[config.mk]
export PLATFORM = ihp-sg13g2
export DESIGN_NAME = axis_frame_mux_flat
export DESIGN_NICKNAME = d
export VERILOG_FILES = /design/src/rtl/fft_corr_pkg.sv /design/src/rtl/axis_intf.sv /design/src/rtl/axis_skid_buffer.sv /design/src/rtl/axis_frame_mux.sv /design/src/flat_wrapper.sv
export SDC_FILE = /design/constraint.sdc
export NUM_CORES = 1
export LEC_CHECK = 0
export BUFFER_PORTS_ARGS = -buffer_cell sg13g2_buf_4
export CAP_MARGIN = 20
export CORE_MARGIN = 20
export CORE_UTILIZATION = 45
export CTS_BUF_LIST = sg13g2_buf_4 sg13g2_buf_8
export CTS_CLUSTER_DIAMETER = 60
export DETAILED_ROUTE_END_ITERATION = 16
export GPL_ROUTABILITY_DRIVEN = 0
export PLACE_DENSITY = 0.8
export SYNTH_ARGS = -nofsm -noshare
export SYNTH_HDL_FRONTEND = slang
export SYNTH_SLANG_ARGS = --single-unit
[constraint.sdc]
create_clock -name aclk -period 4.7 [get_ports aclk]
set_input_delay 0.94 -clock aclk [delete_from_list [all_inputs] [get_ports aclk]]
set_output_delay 0.94 -clock aclk [all_outputs]
set_load 0.005 [all_outputs]
[src/rtl/fft_corr_pkg.sv]
// rtl/fft_corr_pkg.sv - shared stream-select encoding and widths for the FFT/correlation datapath
package fft_corr_pkg;

  localparam int AXIS_DATA_WIDTH = 32;

  // The same encoding drives both the demux and the mux select inputs.
  typedef enum logic [1:0] {
    SEL_IN1 = 2'b00,
    SEL_IN2 = 2'b01,
    SEL_IN3 = 2'b10,
    SEL_OFF = 2'b11
  } axis_sel_t;

  function automatic logic [2:0] sel_onehot(input axis_sel_t sel);
    logic [2:0] oh;
    oh = 3'b000;
    case (sel)
      SEL_IN1: oh = 3'b001;
      SEL_IN2: oh = 3'b010;
      SEL_IN3: oh = 3'b100;
      default: oh = 3'b000;
    endcase
    return oh;
  endfunction

endpackage

[src/rtl/axis_intf.sv]
// rtl/axis_intf.sv - minimal AXI-Stream bundle (tdata/tvalid/tready) with master and slave views
interface AXIS_intf #(
  parameter int DATA_WIDTH = fft_corr_pkg::AXIS_DATA_WIDTH
);

  logic [DATA_WIDTH-1:0] tdata;
  logic                  tvalid;
  logic                  tready;

  modport Master (output tdata, output tvalid, input tready);
  modport Slave  (input tdata, input tvalid, output tready);

endinterface

[src/rtl/axis_skid_buffer.sv]
// rtl/axis_skid_buffer.sv - two-entry register slice; tready, tvalid and tdata all come from flops
module axis_skid_buffer
  import fft_corr_pkg::*;
#(
  parameter int DATA_WIDTH = AXIS_DATA_WIDTH
) (
  input  logic     aclk,
  input  logic     areset,
  AXIS_intf.Slave  in_i,
  AXIS_intf.Master out_o
);

  logic [1:0]            occ_q, occ_d;
  logic                  ready_q, ready_d;
  logic                  valid_q, valid_d;
  logic [DATA_WIDTH-1:0] head_q, head_d;
  logic [DATA_WIDTH-1:0] skid_q, skid_d;
  logic                  in_hs;
  logic                  out_hs;

  assign in_hs  = in_i.tvalid & ready_q;
  assign out_hs = valid_q & out_o.tready;

  assign in_i.tready  = ready_q;
  assign out_o.tvalid = valid_q;
  assign out_o.tdata  = head_q;

  // head_q is the presented beat; skid_q only holds a beat that arrived while head stalled.
  always_comb begin
    occ_d   = occ_q;
    valid_d = valid_q;
    head_d  = head_q;
    skid_d  = skid_q;
    case (occ_q)
      2'd0: begin
        if (in_hs) begin
          head_d  = in_i.tdata;
          valid_d = 1'b1;
          occ_d   = 2'd1;
        end
      end
      2'd1: begin
        if (in_hs && out_hs) begin
          head_d = in_i.tdata;
        end else if (in_hs) begin
          skid_d = in_i.tdata;
          occ_d  = 2'd2;
        end else if (out_hs) begin
          valid_d = 1'b0;
          occ_d   = 2'd0;
        end
      end
      default: begin
        if (out_hs) begin
          head_d = skid_q;
          occ_d  = 2'd1;
        end
      end
    endcase
    ready_d = (occ_d != 2'd2);
  end

  always_ff @(posedge aclk or posedge areset) begin
    if (areset) begin
      occ_q   <= 2'd0;
      ready_q <= 1'b0;
      valid_q <= 1'b0;
      head_q  <= '0;
      skid_q  <= '0;
    end else begin
      occ_q   <= occ_d;
      ready_q <= ready_d;
      valid_q <= valid_d;
      head_q  <= head_d;
      skid_q  <= skid_d;
    end
  end

endmodule

[src/rtl/axis_frame_mux.sv]
// rtl/axis_frame_mux.sv - 3-to-1 AXI-Stream mux switching only on FRAME_LEN-beat boundaries
// Optional sticky Sel_Err output when AXIS_FRAME_MUX_SEL_ERR_EN is defined.
module axis_frame_mux
  import fft_corr_pkg::*;
#(
  parameter int DATA_WIDTH = AXIS_DATA_WIDTH,
  parameter int FRAME_LEN  = 1024
) (
  input  logic       aclk,
  input  logic       areset,
  input  logic [1:0] Mux_Sel,
`ifdef AXIS_FRAME_MUX_SEL_ERR_EN
  output logic       Sel_Err,
`endif
  AXIS_intf.Slave    indata_1,
  AXIS_intf.Slave    indata_2,
  AXIS_intf.Slave    indata_3,
  AXIS_intf.Master   outdata
);

  localparam int CNT_W = (FRAME_LEN > 1) ? $clog2(FRAME_LEN) : 1;
  localparam logic [CNT_W-1:0] LAST_BEAT = CNT_W'(FRAME_LEN - 1);

  axis_sel_t        sel_q, sel_d;
  logic [CNT_W-1:0] cnt_q, cnt_d;
  logic [2:0]       sel_oh;
  logic             buf_ready;
  logic             in_hs;
  logic             at_last;

  AXIS_intf #(.DATA_WIDTH(DATA_WIDTH)) mux_s ();

  assign sel_oh    = sel_onehot(sel_q);
  assign buf_ready = mux_s.tready;
  assign in_hs     = mux_s.tvalid & buf_ready;
  assign at_last   = (cnt_q == LAST_BEAT);

  assign indata_1.tready = sel_oh[0] & buf_ready;
  assign indata_2.tready = sel_oh[1] & buf_ready;
  assign indata_3.tready = sel_oh[2] & buf_ready;

  always_comb begin
    mux_s.tvalid = 1'b0;
    mux_s.tdata  = '0;
    case (sel_q)
      SEL_IN1: begin
        mux_s.tvalid = indata_1.tvalid;
        mux_s.tdata  = indata_1.tdata;
      end
      SEL_IN2: begin
        mux_s.tvalid = indata_2.tvalid;
        mux_s.tdata  = indata_2.tdata;
      end
      SEL_IN3: begin
        mux_s.tvalid = indata_3.tvalid;
        mux_s.tdata  = indata_3.tdata;
      end
      default: begin
        mux_s.tvalid = 1'b0;
        mux_s.tdata  = '0;
      end
    endcase
  end

  // Select may only move while idle at a boundary or on the beat that closes a frame.
  always_comb begin
    cnt_d = cnt_q;
    sel_d = sel_q;
    if (in_hs) begin
      cnt_d = at_last ? '0 : cnt_q + CNT_W'(1);
    end
    if ((cnt_q == '0 && !in_hs) || (in_hs && at_last)) begin
      sel_d = axis_sel_t'(Mux_Sel);
    end
  end

  always_ff @(posedge aclk or posedge areset) begin
    if (areset) begin
      sel_q <= SEL_IN1;
      cnt_q <= '0;
    end else begin
      sel_q <= sel_d;
      cnt_q <= cnt_d;
    end
  end

`ifdef AXIS_FRAME_MUX_SEL_ERR_EN
  logic sel_err_q;

  always_ff @(posedge aclk or posedge areset) begin
    if (areset) begin
      sel_err_q <= 1'b0;
    end else if ((axis_sel_t'(Mux_Sel) != sel_q) && (cnt_q != '0)) begin
      sel_err_q <= 1'b1;
    end
  end

  assign Sel_Err = sel_err_q;
`endif

  axis_skid_buffer #(.DATA_WIDTH(DATA_WIDTH)) u_skid (
    .aclk   (aclk),
    .areset (areset),
    .in_i   (mux_s),
    .out_o  (outdata)
  );

endmodule
[src/flat_wrapper.sv]
// flat-port wrapper written by rule: the top's interface ports become plain ports
module axis_frame_mux_flat import fft_corr_pkg::*;
#(
  parameter int DATA_WIDTH = AXIS_DATA_WIDTH,
  parameter int FRAME_LEN  = 1024
)
  (aclk, areset, Mux_Sel, indata_1_tdata, indata_1_tvalid, indata_1_tready, indata_2_tdata, indata_2_tvalid, indata_2_tready, indata_3_tdata, indata_3_tvalid, indata_3_tready, outdata_tdata, outdata_tvalid, outdata_tready);
  AXIS_intf #(.DATA_WIDTH(DATA_WIDTH)) indata_1_i ();
  AXIS_intf #(.DATA_WIDTH(DATA_WIDTH)) indata_2_i ();
  AXIS_intf #(.DATA_WIDTH(DATA_WIDTH)) indata_3_i ();
  AXIS_intf #(.DATA_WIDTH(DATA_WIDTH)) outdata_i ();
  input  logic aclk;
  input  logic areset;
  input  logic [1:0] Mux_Sel;
  input wire logic [$bits(indata_1_i.tdata)-1:0] indata_1_tdata;
  input wire logic [$bits(indata_1_i.tvalid)-1:0] indata_1_tvalid;
  output wire logic [$bits(indata_1_i.tready)-1:0] indata_1_tready;
  input wire logic [$bits(indata_2_i.tdata)-1:0] indata_2_tdata;
  input wire logic [$bits(indata_2_i.tvalid)-1:0] indata_2_tvalid;
  output wire logic [$bits(indata_2_i.tready)-1:0] indata_2_tready;
  input wire logic [$bits(indata_3_i.tdata)-1:0] indata_3_tdata;
  input wire logic [$bits(indata_3_i.tvalid)-1:0] indata_3_tvalid;
  output wire logic [$bits(indata_3_i.tready)-1:0] indata_3_tready;
  output wire logic [$bits(outdata_i.tdata)-1:0] outdata_tdata;
  output wire logic [$bits(outdata_i.tvalid)-1:0] outdata_tvalid;
  input wire logic [$bits(outdata_i.tready)-1:0] outdata_tready;
  assign indata_1_i.tdata = indata_1_tdata;
  assign indata_1_i.tvalid = indata_1_tvalid;
  assign indata_1_tready = indata_1_i.tready;
  assign indata_2_i.tdata = indata_2_tdata;
  assign indata_2_i.tvalid = indata_2_tvalid;
  assign indata_2_tready = indata_2_i.tready;
  assign indata_3_i.tdata = indata_3_tdata;
  assign indata_3_i.tvalid = indata_3_tvalid;
  assign indata_3_tready = indata_3_i.tready;
  assign outdata_tdata = outdata_i.tdata;
  assign outdata_tvalid = outdata_i.tvalid;
  assign outdata_i.tready = outdata_tready;
  axis_frame_mux #(.DATA_WIDTH(DATA_WIDTH), .FRAME_LEN(FRAME_LEN)) u_core (.aclk(aclk), .areset(areset), .Mux_Sel(Mux_Sel), .indata_1(indata_1_i), .indata_2(indata_2_i), .indata_3(indata_3_i), .outdata(outdata_i));
endmodule
-- After elaboration in Yosys (flattened, before gate mapping)
Cells that the tools add are included.
- bitwise logic cells: 6
- multipliers: 0
- divide/modulo/power cells: 0
- add/subtract/negate cells: 1
- eq/ne operators: 10
- $lt $le $gt $ge: 0
- reductions and logical operators: 13
- mux-type cells: 19
- shift operators: 0
- operators by type and width (cell ; number):
    $mux W32 ; 3
    $pmux W32 S3 ; 1
    $pmux W32 S2 ; 1
    $ne A2 B2 Y1 const B ; 6
    $add A10 B1 Y10 const B ; 1
    $eq A10 B10 Y1 const B ; 1
    $logic_not A10 Y1 ; 1
    $mux W10 ; 1
    $mux W2 ; 5
    $pmux W3 S3 ; 1
    $reduce_and A3 Y1 ; 2
    $and A1 B1 Y1 ; 5
    $reduce_and A5 Y1 ; 1
    $eq A2 B1 Y1 const B ; 2
    $logic_not A2 Y1 ; 2
    $mux W1 ; 4
    $pmux W2 S2 ; 1
    $logic_and A1 B1 Y1 ; 3
    $pmux W1 S3 ; 1
    $reduce_bool A3 Y1 ; 1
    $eq A2 B2 Y1 const B ; 1
    $pmux W1 S2 ; 1
    $reduce_bool A2 Y1 ; 1
    $logic_not A1 Y1 ; 1
    other kinds (2) ; 2
- RAM bits: 0
- memories kept: 0
- memory bits (read-only): 0
- latch bits: 0
- logic and storage cells: 56
- flip-flop bits (word level): 80
- output and inout bits: 36

-- Longest topological paths before layout
Gate-level depths: netlist (run 1).
- depth after elaboration: 7
- mapped depth: 8
- gate-level depth less buffers: 5

-- Modules after synthesis
A second synthesis (run 1) with hierarchy kept.
- cells, all modules: 391
- area, all modules: 7789.2 um2
- modules (own cells, without submodules) (module ; instances ; seq. area each (um2) ; area each (um2) ; cells each):
    axis_skid_buffer ; 1 ; 3331.2 ; 5432.3 ; 194
    axis_frame_mux ; 1 ; 587.9 ; 2356.9 ; 197

-- Worst setup path before layout (run 1)
Ideal clock, no wire load.
- path type: input-to-reg
- from: input indata_1_tvalid
- to: register u_core.u_skid.head_q[0] (netlist: u_core.u_skid.out_o.tdata[0])
- arrival time: 1.682 ns
- stages on the path: 7
- data required time: 4.578 ns
- setup slack: 2.897 ns
- path through: mux2_1 -> mux2_2 -> nand2_2 -> a22oi_1 -> buf_8 -> buf_16 -> mux2_1
- cells in the longest elaborated chain, start to end: 5
- elaborated cells between the ends (all ways): 6
- RTL lines (item ; RTL line ; RTL):
    start, declared ; flat_wrapper.sv:16 ; input wire logic [$bits(indata_1_i.tvalid)-1:0] indata_1_tvalid;
    $pmux W1 S3 * ; axis_frame_mux.sv:45 ; case (sel_q)
    $and A1 B1 Y1 * ; axis_skid_buffer.sv:21 ; assign in_hs = in_i.tvalid & ready_q;
    $logic_and A1 B1 Y1 ; axis_skid_buffer.sv:43 ; if (in_hs && out_hs) begin
    $ne A2 B2 Y1 (no line) ; n/a ;
    $reduce_and A3 Y1 (no line) * ; n/a ;
    end signal, assigned ; axis_skid_buffer.sv:68 ; head_q <= '0;
    end signal, assigned ; axis_skid_buffer.sv:74 ; head_q <= head_d;
    end, declared ; axis_skid_buffer.sv:16 ; logic [DATA_WIDTH-1:0] head_q, head_d;
Every way passes the cells marked *; elsewhere a longest branch is shown, timed or not.
A chain may end at the register's enable or synchronous reset.

-- Final worst setup path (run 1)
- from: input indata_2_tvalid
- to: register u_core.u_skid.head_q[11] (netlist: u_core.u_skid.out_o.tdata[11])
- cells in the longest elaborated chain, start to end: 5
- elaborated cells between the ends (all ways): 6
- RTL lines (item ; RTL line ; RTL):
    start, declared ; flat_wrapper.sv:19 ; input wire logic [$bits(indata_2_i.tvalid)-1:0] indata_2_tvalid;
    $pmux W1 S3 * ; axis_frame_mux.sv:45 ;
    $and A1 B1 Y1 * ; axis_skid_buffer.sv:21 ;
    $logic_and A1 B1 Y1 ; axis_skid_buffer.sv:43 ;
    $ne A2 B2 Y1 (no line) ; n/a ;
    $reduce_and A3 Y1 (no line) * ; n/a ;
Marked as above.

==> impl_metrics.toml, run 1 <==
[outcome]
result_of_the_run = "finished with violations"
violations = "max-fanout violations"

[clock_network]
cts-hold-fix-buffers = 0
post_cts_resized = 0
sink_count = 80
insertion_delay_ps = 330
tritoncts.num_buffers = 17
clk_path_buf_depth = 2
path_clk_slew_ps = 30
cts-htree-levels = 4
cts_post_setup_buffers_inserted = 0
tritoncts_clock_tree = "done"
clockRootBuffer = "buf_4"

[sta]
timing.slew.headroom_pct = 83.94
worst_clock_skew_ps = 4.448
worst_pin_slew_ps = 402.6
setup_violations = 0
finalCriticalPeriod_ps = 2181
final_min_period_over_clock_period_pct = 46.41
maxClockFrequency_ghz = 0.4584
timing_hold_violations_final = 0
fanout_violations = 1
final.setup.tns_ps = 0
maxSlewViolCount = 0
rsz0062_at_grt = "no"

[finish]
most-common-layout-cells = "buf_4, dfrbpq_1, nand2_1"
final_nets = 677
post_route_cells_drive_above_1_share_pct = 28.20
area_overhead_of_the_layout_relative_to_synthesis_pct = 30.62
seq_area_mm2 = 0.003919
num-fill-cells = 803
multi_input_area_mm2 = 0.003201
final_common_cell = "buf_4"
finalInstanceArea_mm2 = 0.009916
insertedDiodeCount = 0

[power_and_ir_drop]
power.internal_mw = 1.198
ir_worst_vdd_mv = 1.188
net-switching-power_mw = 0.2059
power.static_leakage_nw = 473.5
power.switching_fraction_pct = 14.66
power_frac_seq_pct = 62.7
pwrdens_mw_per_mm2 = 141.6
combPwrFrac_pct = 7.2
clock_group_share_of_total_power_pct = 30.1

[floorplan]
io_pins = 140
initial_core_util_pct = 46.96
number_of_tap_instances = 0
rows = 33
dieArea_mm2 = 0.02886
floorplan.die.width_um = 169.9
floorplan.core_area_mm2 = 0.01617
chipHeight_um = 169.9

[route]
vias = 3405
wl_mm = 15.99
route.detailed.vias_per_inst = 5.963
firstDrtPassIters = 4
dr_wl_metal4_um = 173
wl_per_cell_um = 28.01
drt_drc_violations_left = 0
detail_route.iter0.violations = 194
wl_metal2_mm = 8.740
metal3RoutedLength_mm = 7.080
drtAntennaViolNets = 0

[global_route]
grt_max_degree = 17
gr-total-overflow = 0
groute.usage.overall_pct = 7.651
antenna_found_initial = 0
vias_in_the_first_global_route = 3549
first_pass_grt_wire_length_mm = 24.67

[yosys]
synth_area_per_cell_um2 = 19.12
synth.area.top_cells = "dfrbpq_1, mux2_1, o21ai_1"
largest_area_contributor_in_the_netlist = "dfrbpq_1"
synth_seq_cells = 80
yosys_most_used_dff = "dfrbpq_1"
synth.lib_cells_used.distinct = 30
synthesis_warning_total = 1
synth_cells = 397
yosys.area.top_type_share_pct = 51.63
synth_area_mm2 = 0.007591
synth_sequential_area_ratio_pct = 51.63
synth_nets = 501

[setup_path]
path_max_fanout = 8
critPathMaxStageDelay_ps = 350
critPathCaptureType = "flop"
crit_path_dat_ps = 2390
critical-path-top-cell-by-count = "buf_1"
cp_cell_sequence = "buf_4 > nor2b_2 > mux2_2 > nand2_2 > a22oi_1 > buf_1 > buf_1 > mux2_1"
timing.setup.critical_path_class = "in -> reg"
startpoint_type = "primary input"
slowest_stage = "a22oi_1"
worstPathRequired_ps = 4910

[job]
max_cap_violations = 0

[placement]
post-dp-hpwl_mm = 13.43
place.port_buffers = 139
placement.cell_area_mm2 = 0.009524

[worst_hold_path]
worst_hold_path_type = "reg -> reg"
## logic make-up after synthesis
family / synth area share (%)
multiplexers: 16.52
XOR/XNOR: 1.912
flip-flops: 51.63
buffers and inverters: 6.215
AO/OA/AOI/OAI: 13.25
AND/OR/NAND/NOR: 10.47
## power by group through the flow
stage | Combinational (mW) | Clock, mW | Sequential [mW]
after CTS | 0.102 | 0.430 | 0.880
after floorplan | 0.0435 | 0 | 0.890
after global routing | 0.109 | 0.456 | 0.879
after global placement | 0.0994 | 0 | 0.889
after detailed placement | 0.102 | 0 | 0.889
final | 0.102 | 0.423 | 0.880
## final cells by class
cell class	instances	area share (%)
flip-flops and latches	80	39.52
inverters	4	0.2379
multi-input cells	281	32.28
repair buffers	189	24.01
clock buffers	17	3.952
## through the flow
step           std cells  total power [mW]  setup WS [ps]  util (%)  hold slack (ps)
4_1_cts              571             1.412           2535     61.34            287.7
3_5_place_dp         554            0.9903           2183     58.91            277.7
3_3_place_gp         554            0.9879           2242     58.91            270.7
6_report             571             1.404           2519     61.34            285.7
2_1_floorplan        397            0.9339           2164         -            262.6
5_1_grt              571             1.444           2426     61.34            304.0
## per-layer routing
metal | up-vias | GRT usage (%) | share of wire, %
Metal5 | - | 0 | 0
Metal4 | 0 | 0 | 1.1
Metal3 | 51 | 12.18 | 44
Metal2 | 1533 | 19.25 | 55
Metal1 | 1821 | - | -
## path summary, 6_finish.rpt
check | start | endpoint | slack (ps) | cells past startpoint
max in group asynchronous | areset | u_core.u_skid.out_o.tdata[24]$_DFFE_PP0P_ | 2840 | 6
worst max-delay path | indata_2_tvalid | u_core.u_skid.out_o.tdata[11]$_DFFE_PP0P_ | 2520 | 8
worst max register to register | u_core.sel_q[1]$_DFFE_PP0P_ | u_core.u_skid.out_o.tdata[11]$_DFFE_PP0P_ | 2920 | 7
worst min-delay path | u_core.u_skid.skid_q[8]$_DFFE_PP0P_ | u_core.u_skid.skid_q[8]$_DFFE_PP0P_ | 290 | 2
worst min register to register | u_core.u_skid.skid_q[8]$_DFFE_PP0P_ | u_core.u_skid.skid_q[8]$_DFFE_PP0P_ | 290 | 2
min in group asynchronous | areset | u_core.u_skid.skid_q[15]$_DFFE_PP0P_ | 950 | 2
## state kept, by name, indices dropped and copies added, names as in the netlist
name and cells:
u_core.u_skid.occ_q 2, u_core.u_skid.skid_q 32, u_core.u_skid.out_o.tvalid 1, u_core.u_skid.in_i.tready 1, u_core.cnt_q 10, u_core.sel_q 2
u_core.u_skid.out_o.tdata 32
## cell usage after synthesis, types with 3 or more instances
cell type and n:
buf_16 3, a22oi_1 35, o21ai_1 67, buf_4 7
buf_2 10, mux2_1 68, buf_1 10, inv_1 3
xnor2_1 8, dfrbpq_1 80, nand3_1 4, nand2_1 71
nand4_1 3, and2_1 5
## worst max-delay path: cells and delay by family
kind | cells | cell delay [ps]
buffers and inverters | 3 | 570
multiplexers | 2 | 350
AO/OA/AOI/OAI | 1 | 350
AND/OR/NAND/NOR | 2 | 180
Power figures use the tool's default switching activity.
==> run 2, diff against run 1 <==
--- a/config.mk
+++ b/config.mk
@@ -5,6 +5,7 @@
 export SDC_FILE = /design/constraint.sdc
 export NUM_CORES = 1
 export LEC_CHECK = 0
+export ABC_AREA = 1
 export BUFFER_PORTS_ARGS = -buffer_cell sg13g2_buf_4
 export CAP_MARGIN = 20
 export CORE_MARGIN = 20
@@ -13,7 +14,7 @@
 export CTS_CLUSTER_DIAMETER = 60
 export DETAILED_ROUTE_END_ITERATION = 16
 export GPL_ROUTABILITY_DRIVEN = 0
-export PLACE_DENSITY = 0.8
+export PLACE_DENSITY = 0.82
 export SYNTH_ARGS = -nofsm -noshare
 export SYNTH_HDL_FRONTEND = slang
 export SYNTH_SLANG_ARGS = --single-unit
==> constraint.sdc (replaced) <==
create_clock -name aclk -period 1.75 [get_ports aclk]
set_input_delay 0.35 -clock aclk [delete_from_list [all_inputs] [get_ports aclk]]
set_output_delay 0.35 -clock aclk [all_outputs]
set_load 0.005 [all_outputs]
==> run 2 against run 1 <==
The flow still finishes with violations (max-fanout violations); sequential cell count stayed put; synthesized cell count is 37% higher; register-to-register slack worse by 2600 ps; sequential power grew to 2.9 times the previous value; core utilization is 1.3 points higher; first-iteration DRC count is 22% lower; cell count is 27% higher; power grew to 2.9 times the previous value; clock skew hardly changed; hold slack worse by 100 ps; non-clock buffer count is 12 higher; critical path type is now reg -> reg; critical endpoint is now u_core.u_skid.skid_q[31]$_DFFE_PP0P_; largest cell class unchanged.
==> impl_metrics.toml, run 2 <==
[outcome]
result_of_the_run = "finished with violations"
violations = "max-fanout violations"

[yosys]
synth.area.top_cells = "dfrbpq_1, nand2_1, o21ai_1"
largest_family_of_logic_cells_by_synthesized_area = "simple AND/OR/NAND/NOR gates"
yosys.area_share.xor_xnor_pct = 1.502
yosys.cell_count.top_type = "nand2_1"
post_synth_and_or_nand_nor_area_fraction_pct = 27.48
synth_sequential_area_ratio_pct = 50.68
post_synth_mux_area_share_pct = 0
synth-compound-area-share_pct = 12.08
synthesis_warning_total = 1
synth_area_per_cell_um2 = 14.27
synth_nets = 646
yosys_most_used_dff = "dfrbpq_1"
synth_seq_cells = 80
leading_cell_types_by_count_after_synthesis = "nand2_1, dfrbpq_1, o21ai_1"
synth.lib_cells_used.distinct = 21
yosys.area.top_type_share_pct = 50.68
largest_area_contributor_in_the_netlist = "dfrbpq_1"
synth_area_mm2 = 0.007733
synth_cells = 542

[clock_network]
cts-htree-levels = 4
post_cts_resized = 0
clockRootBuffer = "buf_4"
path_clk_slew_ps = 30
clk_path_buf_depth = 2
cts-hold-fix-buffers = 0
insertion_delay_ps = 330
cts_post_setup_buffers_inserted = 0
tritoncts_clock_tree = "done"
sink_count = 80
tritoncts.num_buffers = 17

[placement]
post-dp-hpwl_mm = 14.53
place.detailed.instances = 708
place.port_buffers = 139
post-place-ws_ps = 294.2
placement.cell_area_mm2 = 0.009810

[setup_path]
crit_path_dat_ps = 1640
critPathCaptureType = "flop"
slowest_stage = "dfrbpq_1"
path_max_fanout = 8
critPathMaxStageDelay_ps = 240
cp_cell_sequence = "inv_2 > nor2_2 > nand2_1 > nand3_1 > nand2_1 > nor2_2 > nand2_2 > buf_2 > buf_1 > nor2_1 > a21oi_1"
worstPathRequired_ps = 1950
timing.setup.critical_path_class = "reg -> reg"
startpoint_type = "flop"

[floorplan]
rows = 33
floorplan.die.width_um = 171.1
dieArea_mm2 = 0.02927
floorplan.core_area_mm2 = 0.01629
chipHeight_um = 171.1
io_pins = 140
number_of_tap_instances = 0
initial_core_util_pct = 47.48

[route]
vias = 3962
drtAntennaViolNets = 0
wl_mm = 17.43
firstDrtPassIters = 6
drt_drc_violations_left = 0
detail_route.iter0.violations = 152
wl_per_cell_um = 24.04
route.detailed.vias_per_inst = 5.465

[global_route]
gr-total-overflow = 0
grt_max_degree = 17
antenna_found_initial = 0
groute.usage.overall_pct = 8.265
vias_in_the_first_global_route = 3999
first_pass_grt_wire_length_mm = 27.21

[sta]
timing.slew.headroom_pct = 90.26
finalHoldWorstSlack_ps = 181.9
rsz0062_at_grt = "no"
worst_pin_slew_ps = 244.3
final_min_period_over_clock_period_pct = 82.35
worst_slack_ps = 308.8
maxClockFrequency_ghz = 0.6939
finalCriticalPeriod_ps = 1441
setup_violations = 0
fanout_violations = 1
timing_hold_violations_final = 0
maxSlewViolCount = 0
worst_clock_skew_ps = 3.962
final.setup.tns_ps = 0

[power_and_ir_drop]
pwrdens_mw_per_mm2 = 398.8
ir_worst_vdd_mv = 7.057
power.static_leakage_nw = 452.3
power_mw = 4.069

[finish]
post_route_cells_drive_above_1_share_pct = 24.00
finalInstanceArea_mm2 = 0.01020
most-common-layout-cells = "nand2_1, buf_4, dfrbpq_1"
final_non_filler_cells = 725
area_overhead_of_the_layout_relative_to_synthesis_pct = 31.93
final_nets = 831
final_common_cell = "nand2_1"
insertedDiodeCount = 0
final_core_util_pct = 62.64

[worst_hold_path]
worst_hold_path_type = "in -> reg"

[job]
max_cap_violations = 0
## run 2: routing by layer
| metal | routed length (µm) | vias to the layer above | share of wire, % | track usage [%] |
|---|---|---|---|---|
| Metal1 | - | 2161 | - | - |
| Metal2 | 9808 | 1723 | 56 | 22.39 |
| Metal3 | 7215 | 78 | 41 | 11.70 |
| Metal4 | 402 | 0 | 2.3 | 0.2826 |
| Metal5 | 0 | - | 0 | 0 |
## run 2: final timing paths
path	start	end	slack, ps	cells past startpoint
min	Mux_Sel[1]	u_core.sel_q[1]$_DFFE_PP0P_	180	3
min reg2reg	u_core.u_skid.skid_q[10]$_DFFE_PP0P_	u_core.u_skid.skid_q[10]$_DFFE_PP0P_	290	2
max	u_core.sel_q[1]$_DFFE_PP0P_	u_core.u_skid.skid_q[31]$_DFFE_PP0P_	310	11
max in group asynchronous	areset	u_core.u_skid.out_o.tdata[15]$_DFFE_PP0P_	970	4
min in group asynchronous	areset	u_core.u_skid.skid_q[4]$_DFFE_PP0P_	430	3
max reg2reg	u_core.sel_q[1]$_DFFE_PP0P_	u_core.u_skid.skid_q[31]$_DFFE_PP0P_	310	11
## run 2: cells by family (layout without fill, tap and decap cells)
| group | count (synthesis) | in the layout |
|---|---|---|
| compound gates | 103 | 103 |
| xor+xnor | 8 | 8 |
| buf+inv | 78 | 261 |
| flops | 80 | 80 |
| simple gates | 273 | 273 |
## run 2: worst max-delay path, delay by kind of cell, from the launching register on
family	cells	cell delay, ps
buf+inv	3	340
flops	1	240
compound gates	1	50
simple gates	7	670
## run 2: layout make-up
type	instances	area (µm²)
fill	864	6084
sequential	80	3919
multi-input combinational	384	3175
timing repair buffer	201	2478
clock buffer	17	391.9
inverter	43	237.7
## run 2: where the power goes
group          internal [mW]  switching [mW]  total, mW
combinational          0.212           0.180      0.391
clock                  0.688           0.464       1.15
sequential              2.48          0.0477       2.53
total                   3.38           0.691       4.07
==> run 3, diff against run 2 <==
==> constraint.sdc (replaced) <==
create_clock -name aclk -period 1.3 [get_ports aclk]
set_input_delay 0.26 -clock aclk [delete_from_list [all_inputs] [get_ports aclk]]
set_output_delay 0.26 -clock aclk [all_outputs]
set_load 0.005 [all_outputs]
==> run 3 against run 2 <==
The flow still finishes with violations (max-fanout violations); global-route usage is 0.11 points higher; critical path depth shrank 1; critical path type unchanged; highest routed layer is now Metal5; sequential share of layout area is 0.73 points lower; critical endpoint is now u_core.u_skid.out_o.tdata[30]$_DFFE_PP0P_.
==> impl_metrics.toml, run 3 (synthesized netlist as in run 2, its figures left out) <==
[placement]
post-dp-hpwl_mm = 14.68
place.detailed.instances = 711
post-place-ws_ps = -1.105
place.port_buffers = 139
placement.cell_area_mm2 = 0.009885

[finish]
final_core_util_pct = 63.93
num-fill-cells = 811
post_route_cells_drive_above_1_share_pct = 28.45
area_overhead_of_the_layout_relative_to_synthesis_pct = 34.63
finalInstanceArea_mm2 = 0.01041
final_nets = 837
final_common_cell = "nand2_1"
final_non_filler_cells = 731
insertedDiodeCount = 0
most-common-layout-cells = "nand2_1, buf_4, dfrbpq_1"

[setup_path]
worst-path-buf-inv = 3
crit_cells = 10
startpoint_type = "flop"
cell_count_of_the_worst_reg_to_reg_path = 10
worstPathRequired_ps = 1500
path_max_fanout = 8
critical_path.reg2reg.startpoint = "u_core.sel_q[1]$_DFFE_PP0P_"
critical_path_startpoint = "u_core.sel_q[1]$_DFFE_PP0P_"
crit_path_dat_ps = 1410
critPathMaxStageDelay_ps = 220
critPathCaptureType = "flop"
worst_r2r_endpoint = "u_core.u_skid.out_o.tdata[30]$_DFFE_PP0P_"
slowest_stage = "dfrbpq_2"
cp_cell_sequence = "inv_2 > nand3_1 > nand2_1 > nor2b_1 > nor2_2 > o21ai_1 > buf_4 > buf_4 > nand2_1 > o21ai_1"
r2r_slack_ps = 90
crit_family = "buffers and inverters"
crit_end = "u_core.u_skid.out_o.tdata[30]$_DFFE_PP0P_"
timing.setup.critical_path_class = "reg -> reg"

[global_route]
antenna_found_initial = 0
groute.usage.overall_pct = 8.378
grt_max_degree = 17
gr-total-overflow = 0
vias_in_the_first_global_route = 4191
first_pass_grt_wire_length_mm = 27.78

[route]
metal3RoutedLength_mm = 7.281
drt_drc_violations_left = 0
vias = 4092
wl_metal2_mm = 10.16
drtAntennaViolNets = 0
firstDrtPassIters = 4
detail_route.iter0.violations = 153
wl_per_cell_um = 24.33
maxUsedRoutingLayer = "Metal5"
dr_wl_metal4_um = 336
wl_mm = 17.78
route.detailed.vias_per_inst = 5.598

[floorplan]
dieArea_mm2 = 0.02927
floorplan.core_area_mm2 = 0.01629
rows = 33
floorplan.die.width_um = 171.1
initial_core_util_pct = 47.48
number_of_tap_instances = 0
chipHeight_um = 171.1
io_pins = 140

[power_and_ir_drop]
clock_group_share_of_total_power_pct = 27.9
power_frac_seq_pct = 62.1
pwrdens_mw_per_mm2 = 527.0
power.static_leakage_nw = 452.8
net-switching-power_mw = 0.9203
power.switching_fraction_pct = 16.78
power.internal_mw = 4.565
combPwrFrac_pct = 10.0
ir_worst_vdd_mv = 35.64

[sta]
timing_hold_violations_final = 0
worst_slack_ps = 88.28
final_min_period_over_clock_period_pct = 93.21
final.setup.tns_ps = 0
timing.slew.headroom_pct = 90.88
maxSlewViolCount = 0
fanout_violations = 1
rsz0062_at_grt = "yes"
setup_violations = 0
worst_clock_skew_ps = 2.514
finalCriticalPeriod_ps = 1212
worst_pin_slew_ps = 228.7
maxClockFrequency_ghz = 0.8253

[job]
max_cap_violations = 0

[outcome]
violations = "max-fanout violations"
result_of_the_run = "finished with violations"

[clock_network]
clk_path_buf_depth = 2
cts-htree-levels = 4
path_clk_slew_ps = 30
tritoncts.num_buffers = 17
sink_count = 80
clockRootBuffer = "buf_4"
tritoncts_clock_tree = "done"
cts-hold-fix-buffers = 0
insertion_delay_ps = 330

[worst_hold_path]
worst_hold_path_type = "in -> reg"
==> run 3: layer usage <==
layer	vias to the layer above	GRT usage [%]
Metal5	-	0
Metal3	75	12.25
Metal1	2178	-
Metal2	1837	22.37
Metal4	2	0.09421
==> run 3: worst min-delay path by stage <==
| stage | from | endpoint | slack, ps | cells past startpoint |
|---|---|---|---|---|
| after floorplan | u_core.u_skid.skid_q[21]$_DFFE_PP0P_ | u_core.u_skid.skid_q[21]$_DFFE_PP0P_ | 270 | 2 |
| after global placement | u_core.u_skid.skid_q[23]$_DFFE_PP0P_ | u_core.u_skid.skid_q[23]$_DFFE_PP0P_ | 280 | 2 |
| after detailed placement | u_core.u_skid.skid_q[30]$_DFFE_PP0P_ | u_core.u_skid.skid_q[30]$_DFFE_PP0P_ | 280 | 2 |
| after CTS | Mux_Sel[0] | u_core.sel_q[0]$_DFFE_PP0P_ | 80 | 3 |
| after global routing | Mux_Sel[0] | u_core.sel_q[0]$_DFFE_PP0P_ | 70 | 3 |
| final | Mux_Sel[0] | u_core.sel_q[0]$_DFFE_PP0P_ | 90 | 3 |
==> run 3: power by group through the flow <==
stage,registers [mW],clock network [mW],logic [mW]
floorplan,3.41,0,0.271
global placement,3.42,0,0.510
detailed placement,3.43,0,0.529
CTS,3.40,1.56,0.534
global route,3.41,1.65,0.605
finish,3.40,1.53,0.549
==> run 3: repair_timing <==
item / 4_1_cts / 5_1_grt
setup endpoints to repair: 8 / 67
pin swaps: 0 / 2
setup buffers: 0 / 3
resized for setup: 2 / 30
gates cloned: 0 / 0
==> run 3: worst reg2reg max path, stage delays in order (launching register included) <==
cell and delay [ps]:
dfrbpq_2 220, inv_2 60, nand3_1 70, nand2_1 60, nor2b_1 80, nor2_2 50
o21ai_1 140, buf_4 170, buf_4 130, nand2_1 70, o21ai_1 40
==> run 3: through the flow <==
step                hold slack, ps  power, mW
detailed placement           283.8      3.959
global route                 73.38      5.664
global placement             278.5      3.935
finish                       91.68      5.486
CTS                          81.80      5.491
floorplan                    268.4      3.684
==> run 3: area by class of cell <==
type                    instances  area, µm²  share of cell area [%]
flip-flops and latches         80       3923                   37.68
multi-input cells             384       3197                   30.71
repair buffers                207       2662                   25.57
clock buffers                  17      391.9                   3.764
inverters                      43      237.7                   2.283
